===== src/rtl/spi_msg_pkg.sv =====
// Shared constants, encodings and helpers for the spi_msg master.
package spi_msg_pkg;

    // Header opcodes (upper bits of the first MOSI byte)
    localparam logic [7:0] OP_STATUS    = 8'h00;
    localparam logic [7:0] OP_READ      = 8'h80;
    localparam logic [7:0] OP_WRITE     = 8'hC0;
    localparam logic [7:0] STATUS_MAGIC = 8'h5A;

    // Frame lengths in bytes
    localparam int unsigned STATUS_BYTES = 2;

    typedef enum logic [1:0] {
        CMD_STATUS = 2'b00,
        CMD_RSVD   = 2'b01,
        CMD_READ   = 2'b10,
        CMD_WRITE  = 2'b11
    } cmd_op_e;

    typedef enum logic [2:0] {
        ST_IDLE,
        ST_SETUP,
        ST_XFER,
        ST_HOLD,
        ST_GAP
    } msg_state_e;

    typedef enum logic [1:0] {
        BY_IDLE,
        BY_LOW,
        BY_HIGH
    } byte_state_e;

    // Register frames carry one header byte plus the data word
    function automatic int unsigned reg_frame_bytes(input int unsigned data_w);
        return 1 + data_w / 8;
    endfunction

    // First byte of a frame for a given command
    function automatic logic [7:0] header_byte(input cmd_op_e op, input logic [7:0] reg8);
        case (op)
            CMD_READ:  return OP_READ | reg8;
            CMD_WRITE: return OP_WRITE | reg8;
            default:   return OP_STATUS;
        endcase
    endfunction

endpackage


===== src/rtl/spi_master_byte.sv =====
// Mode-3 single-byte shifter. A held start_i chains the next byte with no
// idle time; load_o pulses when tx_i is consumed, done_o when rx_o is valid.
module spi_master_byte
    import spi_msg_pkg::*;
#(
    parameter int unsigned CLK_DIV = 6
) (
    input  logic       clk50MHz,
    input  logic       reset,
    input  logic       start_i,
    input  logic [7:0] tx_i,
    input  logic       miso_i,
    output logic       sclk_o,
    output logic       mosi_o,
    output logic       load_o,
    output logic       done_o,
    output logic [7:0] rx_o
);

    localparam int unsigned CNT_W = $clog2(CLK_DIV) + 1;

    byte_state_e      state_q;
    logic [CNT_W-1:0] cnt_q;
    logic [2:0]       bit_q;
    logic [7:0]       tx_sh_q;
    logic [7:0]       rx_sh_q;
    logic [7:0]       rx_q;
    logic             sclk_q;
    logic             mosi_q;
    logic             load_q;
    logic             done_q;

    // Half-period sequencer: fall + MOSI update, then rise + MISO capture
    always_ff @(posedge clk50MHz) begin
        if (reset) begin
            state_q <= BY_IDLE;
            cnt_q   <= '0;
            bit_q   <= '0;
            tx_sh_q <= '0;
            rx_sh_q <= '0;
            rx_q    <= '0;
            sclk_q  <= 1'b1;
            mosi_q  <= 1'b0;
            load_q  <= 1'b0;
            done_q  <= 1'b0;
        end else begin
            load_q <= 1'b0;
            done_q <= 1'b0;
            case (state_q)
                BY_IDLE: begin
                    if (start_i) begin
                        sclk_q  <= 1'b0;
                        mosi_q  <= tx_i[7];
                        tx_sh_q <= {tx_i[6:0], 1'b0};
                        bit_q   <= '0;
                        cnt_q   <= '0;
                        load_q  <= 1'b1;
                        state_q <= BY_LOW;
                    end
                end
                BY_LOW: begin
                    if (cnt_q == CNT_W'(CLK_DIV - 1)) begin
                        sclk_q  <= 1'b1;
                        rx_sh_q <= {rx_sh_q[6:0], miso_i};
                        cnt_q   <= '0;
                        state_q <= BY_HIGH;
                    end else begin
                        cnt_q <= cnt_q + CNT_W'(1);
                    end
                end
                BY_HIGH: begin
                    if (cnt_q == CNT_W'(CLK_DIV - 1)) begin
                        cnt_q <= '0;
                        if (bit_q == 3'd7) begin
                            done_q <= 1'b1;
                            rx_q   <= rx_sh_q;
                            if (start_i) begin
                                sclk_q  <= 1'b0;
                                mosi_q  <= tx_i[7];
                                tx_sh_q <= {tx_i[6:0], 1'b0};
                                bit_q   <= '0;
                                load_q  <= 1'b1;
                                state_q <= BY_LOW;
                            end else begin
                                state_q <= BY_IDLE;
                            end
                        end else begin
                            sclk_q  <= 1'b0;
                            mosi_q  <= tx_sh_q[7];
                            tx_sh_q <= {tx_sh_q[6:0], 1'b0};
                            bit_q   <= bit_q + 3'd1;
                            state_q <= BY_LOW;
                        end
                    end else begin
                        cnt_q <= cnt_q + CNT_W'(1);
                    end
                end
                default: state_q <= BY_IDLE;
            endcase
        end
    end

    assign sclk_o = sclk_q;
    assign mosi_o = mosi_q;
    assign load_o = load_q;
    assign done_o = done_q;
    assign rx_o   = rx_q;

endmodule


===== src/rtl/spi_msg_master.sv =====
// Mode-3 SPI master issuing complete spi_msg frames (status/read/write).
// Optional: define SPI_MSG_MASTER_STATUS_CHECK_EN to add the sticky status_err output.
module spi_msg_master
    import spi_msg_pkg::*;
#(
    parameter int unsigned CLK_DIV = 6,
    parameter int unsigned REG_W   = 4,
    parameter int unsigned DATA_W  = 32
) (
    input  logic              clk50MHz,
    input  logic              reset,
    input  logic              cmd_valid,
    output logic              cmd_ready,
    input  logic [1:0]        cmd_op,
    input  logic [REG_W-1:0]  cmd_reg,
    input  logic [DATA_W-1:0] cmd_wdata,
    output logic              rsp_valid,
    output logic [DATA_W-1:0] rsp_data,
    output logic              SCLK,
    output logic              MOSI,
    input  logic              MISO,
    output logic              SS
`ifdef SPI_MSG_MASTER_STATUS_CHECK_EN
    ,
    output logic              status_err
`endif
);

    localparam int unsigned CNT_W     = $clog2(CLK_DIV) + 1;
    localparam int unsigned REG_BYTES = reg_frame_bytes(DATA_W);
    localparam int unsigned BCNT_W    = $clog2(REG_BYTES + 1);

    msg_state_e        state_q;
    cmd_op_e           op_q;
    logic [REG_W-1:0]  reg_q;
    logic [DATA_W-1:0] wsh_q;
    logic [DATA_W-1:0] data_q;
    logic [DATA_W-1:0] rsp_data_q;
    logic [7:0]        tx_q;
    logic [7:0]        last_rx_q;
    logic [CNT_W-1:0]  cnt_q;
    logic [BCNT_W-1:0] nbytes_q;
    logic [BCNT_W-1:0] idx_q;
    logic [BCNT_W-1:0] dcnt_q;
    logic              start_q;
    logic              ss_q;
    logic              ready_q;
    logic              rsp_valid_q;
    logic              err_q;

    logic              load;
    logic              done;
    logic [7:0]        rx_byte;

    spi_master_byte #(.CLK_DIV(CLK_DIV)) u_byte (
        .clk50MHz (clk50MHz),
        .reset    (reset),
        .start_i  (start_q),
        .tx_i     (tx_q),
        .miso_i   (MISO),
        .sclk_o   (SCLK),
        .mosi_o   (MOSI),
        .load_o   (load),
        .done_o   (done),
        .rx_o     (rx_byte)
    );

    // Frame sequencer: owns SS, feeds bytes to the shifter, builds the response
    always_ff @(posedge clk50MHz) begin
        if (reset) begin
            state_q     <= ST_IDLE;
            op_q        <= CMD_STATUS;
            reg_q       <= '0;
            wsh_q       <= '0;
            data_q      <= '0;
            rsp_data_q  <= '0;
            tx_q        <= '0;
            last_rx_q   <= '0;
            cnt_q       <= '0;
            nbytes_q    <= '0;
            idx_q       <= '0;
            dcnt_q      <= '0;
            start_q     <= 1'b0;
            ss_q        <= 1'b1;
            ready_q     <= 1'b0;
            rsp_valid_q <= 1'b0;
            err_q       <= 1'b0;
        end else begin
            rsp_valid_q <= 1'b0;
            case (state_q)
                ST_IDLE: begin
                    ready_q <= 1'b1;
                    if (cmd_valid && ready_q) begin
                        ready_q <= 1'b0;
                        op_q    <= cmd_op_e'(cmd_op);
                        reg_q   <= cmd_reg;
                        wsh_q   <= (cmd_op_e'(cmd_op) == CMD_WRITE) ? cmd_wdata : '0;
                        idx_q   <= '0;
                        dcnt_q  <= '0;
                        nbytes_q <= (cmd_op_e'(cmd_op) == CMD_STATUS) ?
                                    BCNT_W'(STATUS_BYTES) : BCNT_W'(REG_BYTES);
                        if (cmd_op_e'(cmd_op) == CMD_RSVD) begin
                            // No SPI activity: respond on the next cycle
                            cnt_q   <= CNT_W'(CLK_DIV - 1);
                            state_q <= ST_HOLD;
                        end else begin
                            cnt_q   <= '0;
                            ss_q    <= 1'b0;
                            state_q <= ST_SETUP;
                        end
                    end
                end
                ST_SETUP: begin
                    if (cnt_q == CNT_W'(CLK_DIV - 1)) begin
                        cnt_q   <= '0;
                        start_q <= 1'b1;
                        tx_q    <= header_byte(op_q, 8'(reg_q));
                        state_q <= ST_XFER;
                    end else begin
                        cnt_q <= cnt_q + CNT_W'(1);
                    end
                end
                ST_XFER: begin
                    // Stage the following byte as soon as the shifter takes one
                    if (load) begin
                        if (idx_q == nbytes_q - BCNT_W'(1)) begin
                            start_q <= 1'b0;
                        end else begin
                            idx_q <= idx_q + BCNT_W'(1);
                            tx_q  <= wsh_q[DATA_W-1 -: 8];
                            wsh_q <= wsh_q << 8;
                        end
                    end
                    if (done) begin
                        data_q    <= {data_q[DATA_W-9:0], rx_byte};
                        last_rx_q <= rx_byte;
                        if (dcnt_q == nbytes_q - BCNT_W'(1)) begin
                            cnt_q   <= CNT_W'(1);
                            state_q <= ST_HOLD;
                        end else begin
                            dcnt_q <= dcnt_q + BCNT_W'(1);
                        end
                    end
                end
                ST_HOLD: begin
                    if (cnt_q == CNT_W'(CLK_DIV - 1)) begin
                        ss_q        <= 1'b1;
                        rsp_valid_q <= 1'b1;
                        case (op_q)
                            CMD_STATUS: rsp_data_q <= DATA_W'(last_rx_q);
                            CMD_READ:   rsp_data_q <= data_q;
                            default:    rsp_data_q <= '0;
                        endcase
                        if (op_q == CMD_STATUS && last_rx_q != STATUS_MAGIC) begin
                            err_q <= 1'b1;
                        end
                        cnt_q   <= '0;
                        state_q <= ST_GAP;
                    end else begin
                        cnt_q <= cnt_q + CNT_W'(1);
                    end
                end
                ST_GAP: begin
                    if (cnt_q == CNT_W'(CLK_DIV - 1)) begin
                        cnt_q   <= '0;
                        ready_q <= 1'b1;
                        state_q <= ST_IDLE;
                    end else begin
                        cnt_q <= cnt_q + CNT_W'(1);
                    end
                end
                default: state_q <= ST_IDLE;
            endcase
        end
    end

    assign cmd_ready = ready_q;
    assign rsp_valid = rsp_valid_q;
    assign rsp_data  = rsp_data_q;
    assign SS        = ss_q;

`ifdef SPI_MSG_MASTER_STATUS_CHECK_EN
    assign status_err = err_q;
`else
    logic unused_err;
    assign unused_err = err_q;
`endif

endmodule


===== config.mk =====
export PLATFORM = asap7
export DESIGN_NAME = spi_msg_master
export DESIGN_NICKNAME = d
export VERILOG_FILES = /design/src/rtl/spi_msg_pkg.sv /design/src/rtl/spi_master_byte.sv /design/src/rtl/spi_msg_master.sv
export SDC_FILE = /design/constraint.sdc
export NUM_CORES = 1
export LEC_CHECK = 0
export ABC_CLOCK_PERIOD_IN_PS = 338
export BUFFER_PORTS_ARGS = -buffer_cell BUFx2_ASAP7_75t_R
export CORE_MARGIN = 3
export CORE_UTILIZATION = 35
export CORNER = TC
export DETAILED_ROUTE_END_ITERATION = 16
export GPL_ROUTABILITY_DRIVEN = 0
export GPL_TIMING_DRIVEN = 1
export SYNTH_ARGS = -nofsm -noshare
export SYNTH_HDL_FRONTEND = slang
export SYNTH_SLANG_ARGS = --single-unit

===== constraint.sdc =====
# times in ps, capacitances in fF
create_clock -name clk50MHz -period 338 [get_ports clk50MHz]
set_clock_uncertainty 5 [all_clocks]
set_input_delay 84.5 -clock clk50MHz [delete_from_list [all_inputs] [get_ports clk50MHz]]
set_output_delay 84.5 -clock clk50MHz [all_outputs]
set_load 5 [all_outputs]

===== asap7_excerpts/config.mk =====
# From asap7/config.mk (excerpt)
# A value set with ?= is a default, which the design's own settings replace.
export DONT_USE_CELLS          = *x1p*_ASAP7* *xp*_ASAP7*
export DONT_USE_CELLS          += SDF* ICG*
export IO_PLACER_H             ?= M4
export IO_PLACER_V             ?= M5
export MIN_ROUTING_LAYER       ?= M2
export MIN_CLK_ROUTING_LAYER   ?= M4
export MAX_ROUTING_LAYER       ?= M7

===== asap7_excerpts/tech.lef =====
# From asap7/lef/asap7_tech_1x_201209.lef (excerpt)
LAYER M1
  TYPE ROUTING ;
  DIRECTION VERTICAL ;
  PITCH 0.036 ;
  WIDTH 0.018 ;
END M1
LAYER M2
  TYPE ROUTING ;
  DIRECTION HORIZONTAL ;
  WIDTH 0.018 ;
  PITCH 0.045 0.036 ;
END M2
LAYER M3
  TYPE ROUTING ;
  DIRECTION VERTICAL ;
  PITCH 0.036 ;
  WIDTH 0.018 ;
END M3
LAYER M4
  TYPE ROUTING ;
  DIRECTION HORIZONTAL ;
  PITCH 0.048 ;
  WIDTH 0.024 ;
END M4
LAYER M5
  TYPE ROUTING ;
  DIRECTION VERTICAL ;
  PITCH 0.048 ;
  WIDTH 0.024 ;
END M5
LAYER M6
  TYPE ROUTING ;
  DIRECTION HORIZONTAL ;
  PITCH 0.064 ;
  WIDTH 0.032 ;
END M6
LAYER M7
  TYPE ROUTING ;
  DIRECTION VERTICAL ;
  PITCH 0.064 ;
  WIDTH 0.032 ;
  TYPE ROUTING ;
  DIRECTION VERTICAL ;
END M7
# From asap7/lef/asap7sc7p5t_28_R_1x_220121a.lef (excerpt)
SITE asap7sc7p5t
  CLASS CORE ;
  SIZE 0.054 BY 0.270 ;
END asap7sc7p5t

===== asap7_excerpts/setRC.tcl =====
# From asap7/setRC.tcl (excerpt)
# Resistance in kohm and capacitance in fF, per um of wire. Final timing uses extracted values instead.
set_layer_rc -layer M2 -resistance 4.62311E-02 -capacitance 1.84542E-01
set_layer_rc -layer M3 -resistance 3.63251E-02 -capacitance 1.53955E-01
set_layer_rc -layer M4 -resistance 2.03083E-02 -capacitance 1.89434E-01
set_layer_rc -layer M5 -resistance 1.93005E-02 -capacitance 1.71593E-01
set_layer_rc -layer M6 -resistance 1.18619E-02 -capacitance 1.76146E-01
set_layer_rc -layer M7 -resistance 1.25311E-02 -capacitance 1.47030E-01
set_wire_rc -signal -resistance 3.23151E-02 -capacitance 1.73323E-01
set_wire_rc -clock -resistance 5.13971E-02 -capacitance 1.44549E-01

===== asap7_excerpts/cells.lib =====
/* An excerpt, not the whole library; the values are those that the flow read. It holds, for a
   selection of cell families, the type with the most total area after synthesis of the first run.
   Some cells of the worst setup path after layout of the first run are included. Some of that
   path's arcs have their delay table, in full. Where several tables fit an arc's edges, the slowest
   sets its delay; tables that set no delay on this path are left out. Units and nominal conditions,
   the same in each file, are given once. Other cells, attributes and tables are omitted. */
/* asap7/lib/NLDM/asap7sc7p5t_INVBUF_RVT_TT_nldm_220122.lib.gz */
library (asap7sc7p5t_INVBUF_RVT_TT_nldm_211120) {
  delay_model : table_lookup;
  capacitive_load_unit (1,ff);
  leakage_power_unit : "1pW";
  time_unit : "1ps";
  voltage_unit : "1V";
  input_threshold_pct_fall : 50;
  input_threshold_pct_rise : 50;
  nom_temperature : 25;
  nom_voltage : 0.7;
  output_threshold_pct_fall : 50;
  output_threshold_pct_rise : 50;
  slew_lower_threshold_pct_fall : 10;
  slew_lower_threshold_pct_rise : 10;
  slew_upper_threshold_pct_fall : 90;
  slew_upper_threshold_pct_rise : 90;
  operating_conditions (PVT_0P7V_25C) {
    process : 1;
    temperature : 25;
    voltage : 0.7;
  }
  lu_table_template (delay_template_7x7_x1) {
    variable_1 : input_net_transition;
    variable_2 : total_output_net_capacitance;
  }
  cell (BUFx6f_ASAP7_75t_R) {
    area : 0.1458;
    pin (Y) {
      direction : output;
      function : "A";
      timing () {
        related_pin : "A";
        timing_sense : positive_unate;
        timing_type : combinational;
        cell_fall (delay_template_7x7_x1) {
          index_1 ("5, 10, 20, 40, 80, 160, 320");
          index_2 ("2.88, 5.76, 11.52, 23.04, 46.08, 92.16, 184.32");
          values ( \
            "15.8558, 18.1043, 21.8641, 28.5753, 41.4033, 66.7055, 117.228", \
            "17.6858, 19.9362, 23.7036, 30.4251, 43.2495, 68.5685, 119.083", \
            "21.2604, 23.4789, 27.2467, 33.9522, 46.7578, 72.028, 122.543", \
            "27.2737, 29.6023, 33.501, 40.2615, 53.0502, 78.4474, 128.971", \
            "35.5785, 38.1133, 42.1747, 49.1103, 61.9839, 87.2891, 137.748", \
            "46.8189, 49.6562, 54.0969, 61.3466, 74.2953, 99.6163, 150.213", \
            "62.2754, 65.5446, 70.569, 78.3292, 91.6669, 116.761, 167" \
          );
        }
      }
    }
    pin (A) {
      direction : input;
      capacitance : 1.20287;
    }
  }
}
/* asap7/lib/NLDM/asap7sc7p5t_OA_RVT_TT_nldm_211120.lib.gz */
library (asap7sc7p5t_OA_RVT_TT_nldm_211120) {
  lu_table_template (delay_template_7x7_x1) {
    variable_1 : input_net_transition;
    variable_2 : total_output_net_capacitance;
  }
  cell (OA211x2_ASAP7_75t_R) {
    area : 0.11664;
    leakage_power () {
      value : 158.446;
    }
    pin (Y) {
      direction : output;
      function : "(A1 * B * C) + (A2 * B * C)";
    }
    pin (A1) {
      direction : input;
      capacitance : 0.488092;
    }
    pin (A2) {
      direction : input;
      capacitance : 0.516908;
    }
    pin (B) {
      direction : input;
      capacitance : 0.393812;
    }
    pin (C) {
      direction : input;
      capacitance : 0.404454;
    }
  }
  cell (OAI22x1_ASAP7_75t_R) {
    area : 0.1458;
    pin (Y) {
      direction : output;
      function : "(!A1 * !A2) + (!B1 * !B2)";
      timing () {
        related_pin : "B1";
        timing_sense : negative_unate;
        timing_type : combinational;
        when : "(A1 * A2 * !B2)";
        cell_rise (delay_template_7x7_x1) {
          index_1 ("5, 10, 20, 40, 80, 160, 320");
          index_2 ("0.72, 1.44, 2.88, 5.76, 11.52, 23.04, 46.08");
          values ( \
            "12.1589, 14.997, 20.6218, 31.7974, 54.1219, 98.6756, 187.822", \
            "13.4976, 16.3431, 21.9972, 33.1611, 55.5217, 100.104, 189.222", \
            "16.0716, 18.9829, 24.6691, 35.9012, 58.2005, 102.816, 191.979", \
            "20.0724, 23.5159, 29.8229, 41.0828, 63.6485, 108.322, 197.21", \
            "25.8012, 30.104, 37.6969, 51.0261, 74.3839, 118.89, 208.129", \
            "33.9399, 39.559, 49.408, 65.8228, 93.3456, 140.7, 230.165", \
            "45.9407, 53.0924, 65.8847, 86.9499, 121.151, 178.092, 272.694" \
          );
        }
      }
    }
    pin (A1) {
      direction : input;
      capacitance : 1.07027;
    }
    pin (A2) {
      direction : input;
      capacitance : 1.2082;
    }
    pin (B1) {
      direction : input;
      capacitance : 0.978748;
    }
    pin (B2) {
      direction : input;
      capacitance : 1.12179;
    }
  }
}
/* asap7/lib/NLDM/asap7sc7p5t_SEQ_RVT_TT_nldm_220123.lib */
library (asap7sc7p5t_SEQ_RVT_TT_nldm_220123) {
  cell (DFFHQNx1_ASAP7_75t_R) {
    area : 0.2916;
    leakage_power () {
      value : 229.737;
    }
    pin (QN) {
      direction : output;
      function : "IQN";
    }
    pin (CLK) {
      direction : input;
      capacitance : 0.474736;
    }
    pin (D) {
      direction : input;
      capacitance : 0.558822;
    }
    ff (IQN,IQNN) {
      clocked_on : "CLK";
      next_state : "!D";
    }
  }
}
/* asap7/lib/NLDM/asap7sc7p5t_SIMPLE_RVT_TT_nldm_211120.lib.gz */
library (asap7sc7p5t_SIMPLE_RVT_TT_nldm_211120) {
  lu_table_template (delay_template_7x7_x1) {
    variable_1 : input_net_transition;
    variable_2 : total_output_net_capacitance;
  }
  cell (NAND2x1_ASAP7_75t_R) {
    area : 0.08748;
    leakage_power () {
      value : 91.2355;
    }
    pin (Y) {
      direction : output;
      function : "(!A) + (!B)";
    }
    pin (A) {
      direction : input;
      capacitance : 0.990183;
    }
    pin (B) {
      direction : input;
      capacitance : 0.990331;
    }
  }
  cell (OR3x1_ASAP7_75t_R) {
    area : 0.08748;
    pin (Y) {
      direction : output;
      function : "(A) + (B) + (C)";
      timing () {
        related_pin : "C";
        timing_sense : positive_unate;
        timing_type : combinational;
        cell_fall (delay_template_7x7_x1) {
          index_1 ("5, 10, 20, 40, 80, 160, 320");
          index_2 ("0.72, 1.44, 2.88, 5.76, 11.52, 23.04, 46.08");
          values ( \
            "27.9606, 31.5357, 37.4773, 47.77, 66.8839, 104.335, 178.991", \
            "29.074, 32.6708, 38.621, 48.8835, 68.0187, 105.477, 180.134", \
            "31.1625, 34.7543, 40.6799, 50.9759, 70.111, 107.56, 182.219", \
            "34.8504, 38.4776, 44.4442, 54.7112, 73.8859, 111.315, 185.969", \
            "40.131, 43.9123, 50.0861, 60.5315, 79.814, 117.305, 191.944", \
            "47.9471, 51.9898, 58.5046, 69.3361, 88.8213, 126.511, 201.259", \
            "60.1479, 64.6324, 71.6151, 82.9485, 102.859, 140.383, 215.225" \
          );
        }
      }
    }
    pin (A) {
      direction : input;
      capacitance : 0.591509;
    }
    pin (B) {
      direction : input;
      capacitance : 0.553062;
    }
    pin (C) {
      direction : input;
      capacitance : 0.553348;
    }
  }
}

# After elaboration in Yosys (flattened, before gate mapping)
# Index checks and enable logic that the tools add are counted.
[classes] n_addsub=6 n_div=0 reduce_logical=34 n_lt_le_gt_ge=0 n_shift=0 bitwise=3 n_mul=0 eq_ne=29 muxes=74
[op_table] operator="2-to-1 mux 32 bit" n=4
[op_table] operator="case mux 32 bit (2 select lines)" n=2
[op_table] operator="2-to-1 mux 3 bit" n=16
[op_table] operator="2-to-1 mux 8 bit" n=6
[op_table] operator="case mux 8 bit (2 select lines)" n=3
[op_table] operator="2-to-1 mux 4 bit" n=6
[op_table] operator="AND reduction 4 bit" n=6
[op_table] operator="2-to-1 mux 1 bit" n=20
[op_table] operator="inequality test 2 bit (second input constant)" n=10
[op_table] operator="case mux 3 bit (2 select lines)" n=3
[op_table] operator="case mux 3 bit (5 select lines)" n=1
[op_table] operator="AND reduction 2 bit" n=7
[op_table] operator="case mux 4 bit (3 select lines)" n=1
[op_table] operator="nonzero test 2 bit" n=6
[op_table] operator="case mux 1 bit (2 select lines)" n=5
[op_table] operator="adder 3 x 1 -> 3 bit (second input constant)" n=3
[op_table] operator="AND reduction 3 bit" n=3
[op_table] operator="adder 4 x 1 -> 4 bit (second input constant)" n=2
[op_table] operator="equality test 2 bit (second input constant)" n=4
[op_table] operator="equality test 4 x 3 -> 1 bit (second input constant)" n=2
[op_table] operator="2-to-1 mux 2 bit" n=4
[op_table] operator="inequality test 2 x 1 -> 1 bit (second input constant)" n=4
[op_table] operator="case mux 4 bit (2 select lines)" n=1
[op_table] operator="equality test 3 x 2 -> 1 bit (second input constant)" n=2
[op_table] operator="15 further kinds" n=25
[word_totals] out_inout_bits=37 latch_bits=0 elab_cells=172 ff_bits=175 ram_bits=0 inputBits=42 n_memories=0 romBits=0

# Logic depth before layout (Yosys ltp)
# Gate-level depths: netlist of the first run.
[logic_depth] depth_word=5 ltp_mapped=9 ltp_nobuf=6

# Hierarchy
# From an unflattened synthesis of the first run, not the netlist that was laid out.
[unflattened] hier_cells=880 area_unflattened_um2=113.607
[modules_own_cells] module="spi_msg_master" seq_area_each_um2=37.616 area_per_inst_um2=87.378 cells_per_inst=678 instances=1
[modules_own_cells] module="spi_master_byte" seq_area_each_um2=10.789 area_per_inst_um2=26.229 cells_per_inst=202 instances=1

# Least setup slack after synthesis of the first run
# OpenSTA, ideal clock, no wires.
[synth_path] path_kind="register -> register" startpoint="reg cnt_q[1]" endpoint="reg rsp_data_q[11], in the netlist rsp_data[11]" t_required_ps=312.9 n_path_buf=3 t_arrival_ps=304.9 synth_period_minus_slack_ps=330.0 setup_time_ps=20.1 path_slack_ps=8.0 stages_incl_launch_ff=10 path_cell_list="DFFHQNx1 > INVx1 > OR4x1 > OR4x1 > OR3x1 > BUFx6f > OR2x2 > BUFx6f > BUFx12f > OAI22x1"
[synth_between] elab_chain_len=2
[synth_rtl] element="start: declaration" line_no="spi_msg_master.sv:41" rtl="logic [CNT_W-1:0] cnt_q;"
[synth_rtl] element="start signal: assignment" line_no="spi_msg_master.sv:104" rtl="cnt_q <= CNT_W'(CLK_DIV - 1);"
[synth_rtl] element="start signal: assignment" line_no="spi_msg_master.sv:120" rtl="cnt_q <= cnt_q + CNT_W'(1);"
[synth_rtl] element="start signal: assignment" line_no="spi_msg_master.sv:160" rtl="cnt_q <= cnt_q + CNT_W'(1);"
[synth_rtl] element="equality test 4 x 3 -> 1 bit" line_no="spi_msg_master.sv:146" rtl="if (cnt_q == CNT_W'(CLK_DIV - 1)) begin"
[synth_rtl] element="AND reduction 2 bit (no line)"
[synth_rtl] element="end signal: assignment" line_no="spi_msg_master.sv:150" rtl="CMD_STATUS: rsp_data_q <= DATA_W'(last_rx_q);"
[synth_rtl] element="end signal: assignment" line_no="spi_msg_master.sv:151" rtl="CMD_READ: rsp_data_q <= data_q;"
[synth_rtl] element="end: declaration" line_no="spi_msg_master.sv:38" rtl="logic [DATA_W-1:0] rsp_data_q;"
# No other way between the ends.
# A chain may end at the register's enable or synchronous reset.

# Worst setup path in the final report of the first run
[layout_path] startpoint="reg cnt_q[1]" endpoint="reg rsp_data_q[28], in the netlist rsp_data[28]"
# The elaborated chain is that of the path after synthesis.

# Use of the excerpt's cells after synthesis of the first run
[synth_cell_usage] cell_type="DFFHQNx1" n=166 total_area_um2=48.406
[synth_cell_usage] cell_type="OA211x2" n=100 total_area_um2=11.664
[synth_cell_usage] cell_type="NAND2x1" n=68 total_area_um2=5.949
[synth_cell_usage] cell_type="OAI22x1" n=32 total_area_um2=4.666
[synth_cell_usage] cell_type="OR3x1" n=28 total_area_um2=2.449
[synth_cell_usage] cell_type="BUFx6f" n=2 total_area_um2=0.292
[synth_cell_usage] cell_type="types not in the excerpt (27)" n=366 total_area_um2=31.055
[synth_cell_usage] cell_type="all cells" n=762 total_area_um2=104.480

# Cell delays on the worst setup path of the routed design of the first run
# Extracted parasitics: loads include the wires, and delays are computed at the effective capacitance, not at the whole load.
[layout_path_start] path_kind="register -> register" launch_clk_at_ps=86.7
[layout_path_arcs] cell_type="DFFHQNx1" pins="CLK to QN" edge_in_out="rise to rise" input_wire_delay_ps=0.0 in_slew_ps=18.6 fanout=4 output_load_fF=3.14 arc_delay_ps=65.3
[layout_path_arcs] cell_type="INVx1" pins="A to Y" edge_in_out="rise to fall" input_wire_delay_ps=0.3 in_slew_ps=39.9 fanout=2 output_load_fF=1.23 arc_delay_ps=16.4
[layout_path_arcs] cell_type="OR4x1" pins="C to Y" edge_in_out="fall to fall" input_wire_delay_ps=0.1 in_slew_ps=18.0 fanout=2 output_load_fF=1.39 arc_delay_ps=42.4
[layout_path_arcs] cell_type="OR4x1" pins="D to Y" edge_in_out="fall to fall" input_wire_delay_ps=0.1 in_slew_ps=19.0 fanout=4 output_load_fF=4.37 arc_delay_ps=55.4
[layout_path_arcs] cell_type="OR3x1" pins="C to Y" edge_in_out="fall to fall" input_wire_delay_ps=0.6 in_slew_ps=40.7 fanout=2 output_load_fF=1.25 arc_delay_ps=37.6
[layout_path_arcs] cell_type="OR2x2" pins="B to Y" edge_in_out="fall to fall" input_wire_delay_ps=0.1 in_slew_ps=15.9 fanout=1 output_load_fF=1.23 arc_delay_ps=25.5
[layout_path_arcs] cell_type="BUFx6f" pins="A to Y" edge_in_out="fall to fall" input_wire_delay_ps=0.0 in_slew_ps=11.6 fanout=24 output_load_fF=28.22 arc_delay_ps=28.7
[layout_path_arcs] cell_type="OAI22x1" pins="B1 to Y" edge_in_out="fall to rise" input_wire_delay_ps=9.1 in_slew_ps=49.8 fanout=1 output_load_fF=0.84 arc_delay_ps=22.1
[layout_path_end] t_arrival_ps=390.4 t_required_ps=401.9 path_slack_ps=11.4

==> flow_summary.toml, run 1 <==
[yosys]
synth-compound-area-share_pct = 28.09
synth_xor_xnor_area_share_pct = 0.9350
synth_comb_area_leader = "compound AO/OA/AOI/OAI gates"
synth_cell_type_count = 33
synthAdderAreaFrac_pct = 0.1256
syn_nets = 804
syn_area_per_cell_um2 = 0.1371
synth-seq-cells = 166
yosys_warnings = 1
ys_seq_area_share_pct = 46.33
async_flop_share_pct = 0
syn_area_um2 = 104.5
synth-simple-area-share_pct = 14.89
synthCells = 762
synth-main-ff-cell = "DFFHQNx1"

[critical_path]
worstSetupStartpointType = "register"
path_class = "register to register"
worstPathRequired_ps = 402
critPathCaptureType = "register"
worstPathArrival_ps = 390
reg2reg_depth = 7
r2r_start = "cnt_q[1]$_SDFFE_PP0P_"
cpMaxStageDelayCell = "DFFHQNx1"
cp_max_fo = 24
crit_start = "cnt_q[1]$_SDFFE_PP0P_"
reg2reg_slack_ps = 11
regToRegEndpoint = "rsp_data[28]$_SDFFE_PP0P_"
max_stage_delay_ps = 65
path_common_cell = "OR4x1"
critPathCapture = "rsp_data[28]$_SDFFE_PP0P_"
crit_chain = "INVx1 -> OR4x1 -> OR4x1 -> OR3x1 -> OR2x2 -> BUFx6f -> OAI22x1"

[floorplan]
coreArea_um2 = 293.0
dieArea_um2 = 541.8
rows = 63
die_width_um = 23.28
pin_count = 79
fp.dieH_um = 23.28
start_util_pct = 35.66

[run]
maxCapViolCount = 0

[clocking]
clockBufferDepth = 2
cts_buffers = 17
cts_tree = "built"
cts_resized = 0
cts.sinks = 166
cts_root_buf = "BUFx4"
cts_setup_buffers = 0
insertion_delay_ps = 87
h-tree-depth = 4
clk_pin_slew_worst_paths_ps = 19
cts-hold-fix-buffers = 0

[place]
dpl_cell_area_um2 = 112.8
portBuffers = 78
post-place-ws_ps = 15.01
place_hpwl_um = 1534

[routing]
m3_length_um = 950
drcViolationCount = 0
routed_wl_um = 2119
dr.pass1.iters = 4
drt-vias-per-instance = 7.009
wl_m2_um = 858
wl_per_cell_um = 2.167
via_count = 6855
ant_nets = 0
first_iter_violations = 249
routed-wl-m4_um = 269

[final_layout]
final_common_cell = "DFFHQNx1"
antenna_cells = 0
final_area_um2 = 120.2
layout.area.seq_um2 = 48.41
layout_common_cells = "DFFHQNx1 (166), INVx1 (127), OA211x2 (100)"
area_growth_pct = 15.07
fillers = 1350
drive_gt1_share_pct = 34.74
fin_nets = 881
multi_input_area_um2 = 46.01

[timing]
tightest_slew_ps = 103.5
fin_setup_tns_ps = 0
worst_slack_ps = 11.45
fin_crit_ps = 326.6
fmaxAchievable_ghz = 3.062
hold_viol = 0
relSlewSlack_pct = 67.67
setup_violations = 0
finalCritPeriodShare_pct = 96.61
slew_violations = 0
grt_setup_unrepaired = "false"

[pwr]
swShare_pct = 31.06
intPower_w = 0.001041
p_seq_share_pct = 44.1
power_density_nw_per_um2 = 12570
finalPower_w = 0.001511
peakVddDrop_v = 0.003837
combPwrFrac_pct = 19.9
clkPwrFrac_pct = 36.0
leakage_nw = 112.1
switching_power_w = 0.0004692

[global_route]
grt_max_degree = 49
grt_pass1_vias = 6270
grt.total_usage_pct = 4.754
grt_pass1_wl_um = 3306
grt_remaining_overflow = 0

[status]
status = "completed"

[min_path]
hp-class = "input port to register"
==> critical path: cells and delay by family (launching register included) <==
family | cells | cell delay (ps)
compound gates | 1 | 22
buf+inv | 2 | 45
flops | 1 | 65
simple gates | 4 | 161
==> sequential cells by signal, indices dropped and copies added, names as in the netlist, 3 cells and up <==
| name | cells |
|---|---|
| data_q | 32 |
| rsp_data | 32 |
| wsh_q | 32 |
| tx_q | 8 |
| u_byte.rx_o | 8 |
| u_byte.rx_sh_q | 8 |
| u_byte.tx_sh_q | 8 |
| cnt_q | 4 |
| reg_q | 4 |
| u_byte.cnt_q | 4 |
| dcnt_q | 3 |
| idx_q | 3 |
| state_q | 3 |
| u_byte.bit_q | 3 |
==> final cells by class <==
cell class | count | share of cell area (%)
repair buffers | 112 | 7.640
well taps | 126 | 3.056
clock inverters | 14 | 3.129
inverters | 128 | 4.669
multi-input cells | 414 | 38.27
flip-flops and latches | 166 | 40.26
clock buffers | 18 | 2.971
==> cell usage after synthesis, types with 8 or more instances <==
library cell / instances / area, µm²
NAND2x1: 68 / 5.949
OA211x2: 100 / 11.66
BUFx2: 50 / 3.645
AOI211x1: 17 / 2.974
OA21x2: 14 / 1.429
INVx1: 128 / 5.599
AOI21x1: 8 / 0.9331
AO221x1: 26 / 3.791
OAI22x1: 32 / 4.666
AND2x2: 21 / 1.837
AO21x1: 23 / 2.012
OR3x1: 28 / 2.449
DFFHQNx1: 166 / 48.41
AND3x1: 18 / 1.575
AO32x1: 12 / 1.400
NOR2x1: 11 / 0.9623
==> through the flow <==
step | cells | hold slack, ps | utilization, %
2_1_floorplan | 762 | 45.76 | -
3_3_place_gp | 945 | 47.31 | 38.50
3_5_place_dp | 945 | 47.48 | 38.50
4_1_cts | 977 | 11.08 | 41.00
5_1_grt | 978 | 8.027 | 41.03
6_report | 978 | 14.24 | 41.03
==> kinds of logic after synthesis <==
group,after synthesis
AND/OR/NAND/NOR,172
adder cells (fa/ha/maj),1
flip-flops,166
XOR/XNOR,6
buffers and inverters,182
AO/OA/AOI/OAI,235
==> worst min-delay path by stage <==
stage	depth (start not counted)	slack (ps)	startpoint	endpoint
final	2	14	reset	cnt_q[1]$_SDFFE_PP0P_
after global routing	2	8	reset	state_q[2]$_SDFFE_PP0P_
after CTS	2	11	reset	cnt_q[1]$_SDFFE_PP0P_
after detailed placement	1	47	data_q[13]$_SDFFE_PP0P_	rsp_data[13]$_SDFFE_PP0P_
after global placement	1	47	rsp_data[11]$_SDFFE_PP0P_	rsp_data[11]$_SDFFE_PP0P_
after floorplan	1	46	rsp_data[11]$_SDFFE_PP0P_	rsp_data[11]$_SDFFE_PP0P_
==> per-layer routing <==
metal / GRT usage (%) / share of wire [%] / vias to the layer above
M5: 1.226 / 1.9 / 0
M7: 0 / 0 / -
M4: 3.024 / 13 / 56
M1: - / - / 2819
M3: 8.790 / 45 / 306
M2: 10.26 / 40 / 3674
M6: 0 / 0 / 0
==> power by group through the flow <==
| stage | Sequential (W) | Combinational, W | Clock (W) |
|---|---|---|---|
| 2_1_floorplan | 0.000687 | 0.000249 | 0 |
| 3_3_place_gp | 0.000690 | 0.000298 | 0 |
| 3_5_place_dp | 0.000690 | 0.000299 | 0 |
| 4_1_cts | 0.000667 | 0.000300 | 0.000551 |
| 5_1_grt | 0.000668 | 0.000318 | 0.000569 |
| 6_report | 0.000667 | 0.000301 | 0.000543 |
Power figures use the tool's default switching activity.
==> inputs of run 2 (changes only) <==
--- a/config.mk
+++ b/config.mk
@@ -13,6 +13,7 @@
 export DETAILED_ROUTE_END_ITERATION = 16
 export GPL_ROUTABILITY_DRIVEN = 0
 export GPL_TIMING_DRIVEN = 1
+export MAX_ROUTING_LAYER = M5
 export SYNTH_ARGS = -nofsm -noshare
 export SYNTH_HDL_FRONTEND = slang
 export SYNTH_SLANG_ARGS = --single-unit
==> run 2 against run 1 <==
Effect of this change: wire length about the same; maximum frequency decreased by 0.30%; sequential share of layout area about the same; global-route usage increased by 1.4 points; hold slack improved by 0.61 ps; die area unchanged; design area decreased by 0.12%; sequential power about the same; sequential cell count unchanged; via count increased by 1.3%; critical endpoint unchanged.
==> flow_summary.toml, run 2 (synthesis results as in run 1) <==
[floorplan]
dieArea_um2 = 541.8
pin_count = 79
fp.dieH_um = 23.28
coreArea_um2 = 293.0
start_util_pct = 35.66
die_width_um = 23.28
rows = 63

[global_route]
grt.total_usage_pct = 6.151
grt_pass1_vias = 6287
grt_pass1_wl_um = 3305
grt_remaining_overflow = 0
grt_max_degree = 49

[critical_path]
reg2reg_depth = 7
max_stage_delay_ps = 66
path_common_cell = "OR4x1"
crit_buf_inv = 2
reg2reg_slack_ps = 10
regToRegEndpoint = "rsp_data[28]$_SDFFE_PP0P_"
crit_cells = 7
r2r_start = "cnt_q[1]$_SDFFE_PP0P_"
worstPathRequired_ps = 402
worstSetupStartpointType = "register"
worstPathArrival_ps = 392
cpMaxStageDelayCell = "DFFHQNx1"
crit_family = "simple AND/OR/NAND/NOR gates"
critPathCaptureType = "register"
cp_max_fo = 24
crit_chain = "INVx1 -> OR4x1 -> OR4x1 -> OR3x1 -> OR2x2 -> BUFx6f -> OAI22x1"
path_class = "register to register"

[final_layout]
multi_input_area_um2 = 46.01
area_growth_pct = 14.93
layout_common_cells = "DFFHQNx1 (166), INVx1 (127), OA211x2 (100)"
final_common_cell = "DFFHQNx1"
final_area_um2 = 120.1
fin_nets = 881
layout.area.seq_um2 = 48.41
fillers = 1384
antenna_cells = 0
drive_gt1_share_pct = 34.74

[clocking]
cts.sinks = 166
cts_root_buf = "BUFx4"
insertion_delay_ps = 87
cts_resized = 0
h-tree-depth = 4
cts-hold-fix-buffers = 0
clockBufferDepth = 2
cts_setup_buffers = 0
cts_buffers = 17
cts_tree = "built"
clk_pin_slew_worst_paths_ps = 19

[timing]
fin_setup_tns_ps = 0
tightest_slew_ps = 106.4
fin_crit_ps = 327.5
worst_slack_ps = 10.47
hold_viol = 0
setup_violations = 0
fmaxAchievable_ghz = 3.053
relSlewSlack_pct = 66.76
grt_setup_unrepaired = "false"
finalCritPeriodShare_pct = 96.90
slew_violations = 0

[routing]
drt-vias-per-instance = 7.100
ant_nets = 0
first_iter_violations = 244
via_count = 6944
drcViolationCount = 0
routed_wl_um = 2117
wl_per_cell_um = 2.165
dr.pass1.iters = 4

[place]
dpl_cell_area_um2 = 112.8
portBuffers = 78
post-place-ws_ps = 14.58
place_hpwl_um = 1530

[run]
maxCapViolCount = 0

[pwr]
peakVddDrop_v = 0.004008
leakage_nw = 112.1
power_density_nw_per_um2 = 12580

[min_path]
min_to = "cnt_q[1]$_SDFFE_PP0P_"
whs_path_depth = 2
hold_start = "reset"
hp-class = "input port to register"

[status]
status = "completed"
run 2: changes by cell type in the layout (fill, tap and decap cells not counted), sizes merged:
cell     delta
CKINVDC     -1
INV         +1
run 2: worst max path at each step:
| stage | startpoint | to | slack (ps) |
|---|---|---|---|
| after detailed placement | nbytes_q[0]$_SDFFE_PP0P_ | wsh_q[19]$_SDFFE_PP0P_ | 15 |
| final | cnt_q[1]$_SDFFE_PP0P_ | rsp_data[28]$_SDFFE_PP0P_ | 10 |
| after global routing | cnt_q[1]$_SDFFE_PP0P_ | rsp_data[20]$_SDFFE_PP0P_ | 2 |
| after CTS | nbytes_q[0]$_SDFFE_PP0P_ | tx_q[2]$_SDFFE_PP0P_ | 7 |
| after floorplan | cnt_q[1]$_SDFFE_PP0P_ | rsp_data[11]$_SDFFE_PP0P_ | 8 |
| after global placement | nbytes_q[0]$_SDFFE_PP0P_ | wsh_q[20]$_SDFFE_PP0P_ | 16 |
run 2: final cells by class:
| type | count | share of cell area, % |
|---|---|---|
| Sequential cell | 166 | 40.31 |
| Multi-Input combinational cell | 414 | 38.32 |
| Tap cell | 126 | 3.060 |
| Timing Repair Buffer | 112 | 7.649 |
| Clock inverter | 14 | 3.011 |
| Inverter | 128 | 4.675 |
| Clock buffer | 18 | 2.975 |
run 2: power by group:
group	internal [W]	leakage [nW]	switching [W]	total [W]
combinational	0.000137	67.6	0.000163	0.000300
clock	0.000259	8.11	0.000285	0.000543
sequential	0.000647	36.4	0.0000202	0.000667
run 2: metal layers:
layer | track usage [%] | wire length [µm] | vias up
M1 | - | - | 2818
M2 | 10.47 | 873 | 3762
M3 | 8.680 | 949 | 318
M4 | 3.031 | 261 | 46
M5 | 0.9529 | 33 | 0
M6 | - | 0 | 0
M7 | - | 0 | -
run 2: per-stage QoR:
step           instances  total power [W]  hold WS, ps  util, %
2_1_floorplan        762        0.0009360        45.76        -
3_3_place_gp         945        0.0009881        47.32    38.50
3_5_place_dp         945        0.0009886        47.11    38.50
4_1_cts              977         0.001518        11.87    40.95
5_1_grt              978         0.001551        9.976    40.98
6_report             978         0.001510        14.85    40.98
==> inputs of run 3 (changes only) <==
--- a/config.mk
+++ b/config.mk
@@ -5,8 +5,10 @@
 export SDC_FILE = /design/constraint.sdc
 export NUM_CORES = 1
 export LEC_CHECK = 0
-export ABC_CLOCK_PERIOD_IN_PS = 338
+export ABC_CLOCK_PERIOD_IN_PS = 285
 export BUFFER_PORTS_ARGS = -buffer_cell BUFx2_ASAP7_75t_R
+export CELL_PAD_IN_SITES_DETAIL_PLACEMENT = 1
+export CELL_PAD_IN_SITES_GLOBAL_PLACEMENT = 1
 export CORE_MARGIN = 3
 export CORE_UTILIZATION = 35
 export CORNER = TC
@@ -14,6 +16,7 @@
 export GPL_ROUTABILITY_DRIVEN = 0
 export GPL_TIMING_DRIVEN = 1
 export MAX_ROUTING_LAYER = M5
+export PLACE_DENSITY_LB_ADDON = 0.1
 export SYNTH_ARGS = -nofsm -noshare
 export SYNTH_HDL_FRONTEND = slang
 export SYNTH_SLANG_ARGS = --single-unit
==> constraint.sdc (replaced) <==
# times in ps, capacitances in fF
create_clock -name clk50MHz -period 285 [get_ports clk50MHz]
set_clock_uncertainty 5 [all_clocks]
set_input_delay 71.25 -clock clk50MHz [delete_from_list [all_inputs] [get_ports clk50MHz]]
set_output_delay 71.25 -clock clk50MHz [all_outputs]
set_load 5 [all_outputs]
==> run 3 against run 2 <==
Effect of this change: the flow now finishes with violations (negative setup slack); sequential share of layout area down 1.4 points; via count is 2.0% higher; global-route usage grew 0.72 points; design area rose by 3.5%; largest power group unchanged; core utilization up 1.4 points; critical path depth unchanged; register-to-register slack got worse by 38 ps; maximum frequency rose by 4.8%; cell count increased by 4.0%.
==> flow_summary.toml, run 3 (synthesis results as in run 1) <==
[clocking]
clockBufferDepth = 2
insertion_delay_ps = 88
cts_root_buf = "BUFx4"
cts-hold-fix-buffers = 0
clk_pin_slew_worst_paths_ps = 21
cts.sinks = 166
cts_tree = "built"
cts_buffers = 17
h-tree-depth = 4

[floorplan]
rows = 63
coreArea_um2 = 293.0
die_width_um = 23.28
pin_count = 79
dieArea_um2 = 541.8
fp.dieH_um = 23.28
start_util_pct = 35.66

[timing]
fin_crit_ps = 312.6
slew_violations = 0
tightest_slew_ps = 91.78
hold_viol = 0
fin_setup_tns_ps = -874.5
grt_setup_unrepaired = "true"
relSlewSlack_pct = 71.32
fmaxAchievable_ghz = 3.199
setup_violations = 46
worst_slack_ps = -27.64
finalCritPeriodShare_pct = 109.7

[global_route]
grt_max_degree = 49
grt_pass1_vias = 6996
grt_remaining_overflow = 0
grt.total_usage_pct = 6.873
grt_pass1_wl_um = 3686

[routing]
drt-vias-per-instance = 6.965
wl_per_cell_um = 2.339
first_iter_violations = 161
dr.pass1.iters = 4
routed_wl_um = 2379
via_count = 7083
ant_nets = 0
drcViolationCount = 0

[status]
violations = "negative setup slack"
status = "finished with violations"

[critical_path]
crit_start = "nbytes_q[0]$_SDFFE_PP0P_"
critPathCaptureType = "register"
r2r_start = "nbytes_q[0]$_SDFFE_PP0P_"
worstPathRequired_ps = 349
worstPathArrival_ps = 377
cp_max_fo = 6
path_class = "register to register"
worstSetupStartpointType = "register"

[final_layout]
fin_nets = 920
drive_gt1_share_pct = 38.27
fin_util_pct = 42.41
antenna_cells = 0
final_common_cell = "DFFHQNx1"
area_growth_pct = 18.95
layout_common_cells = "DFFHQNx1 (166), INVx1 (126), OA211x2 (100)"
fillers = 1729
final_area_um2 = 124.3

[pwr]
power_density_nw_per_um2 = 15190
leakage_nw = 123.7
peakVddDrop_v = 0.004502
finalPower_w = 0.001888

[min_path]
hp-class = "input port to register"
hold_start = "cmd_reg[3]"

[place]
portBuffers = 78
dpl_cell_area_um2 = 115.9
place_hpwl_um = 1767

[run]
maxCapViolCount = 0
## run 3: per-layer routing
layer	up-vias	track usage [%]	wire length (µm)
M1	2897	-	-
M2	3926	11.05	979
M3	229	10.66	1144
M4	31	2.816	214
M5	0	1.130	41
M6	0	-	0
M7	-	-	0
## run 3: worst paths after layout
kind,end,slack [ps],cells past startpoint
min reg2reg,rsp_data[16]$_SDFFE_PP0P_,42,1
max,tx_q[2]$_SDFFE_PP0P_,-28,7
min,reg_q[3]$_SDFFE_PP0P_,8,2
max reg2reg,tx_q[2]$_SDFFE_PP0P_,-28,7
## run 3: cell type report
type                    count  area (µm²)  area share (%)
inverters                 128       5.628           4.528
repair buffers            151       13.73           11.05
flip-flops and latches    166       48.41           38.95
clock inverters            10       1.764           1.420
well taps                 126       3.674           2.956
clock buffers              22       4.636           3.731
multi-input cells         414       46.44           37.37
## run 3: report_power, final
part / total (W) / switching [W] / internal, W / leakage, nW
combinational: 0.000431 / 0.000213 / 0.000218 / 78.7
sequential: 0.000791 / 0.0000238 / 0.000767 / 36.4
clock: 0.000666 / 0.000301 / 0.000365 / 8.48
total: 0.00189 / 0.000538 / 0.00135 / 124
## run 3: timing repair
item / 4_1_cts / 5_1_grt
pin swaps: 36 / 10
endpoints found under the setup margin: 52 / 76
cloned: 3 / 2
gates resized for setup: 12 / 15
setup buffers: 3 / 5
## run 3: through the flow
stage / instances / setup slack, ps / hold WS (ps)
floorplan: 762 / -38.06 / 45.76
global placement: 973 / -20.59 / 46.92
detailed placement: 973 / -23.52 / 47.51
CTS: 1011 / -24.06 / 2.287
global route: 1017 / -36.05 / 2.287
finish: 1017 / -27.64 / 8.080
## run 3: worst max-delay path: stages (launching register included)
cell	delay [ps]
DFFHQNx1	65
XNOR2x2	43
XNOR2x1	20
OR5x1	53
BUFx3	30
AND2x4	24
OA211x2	38
AOI211x1	16
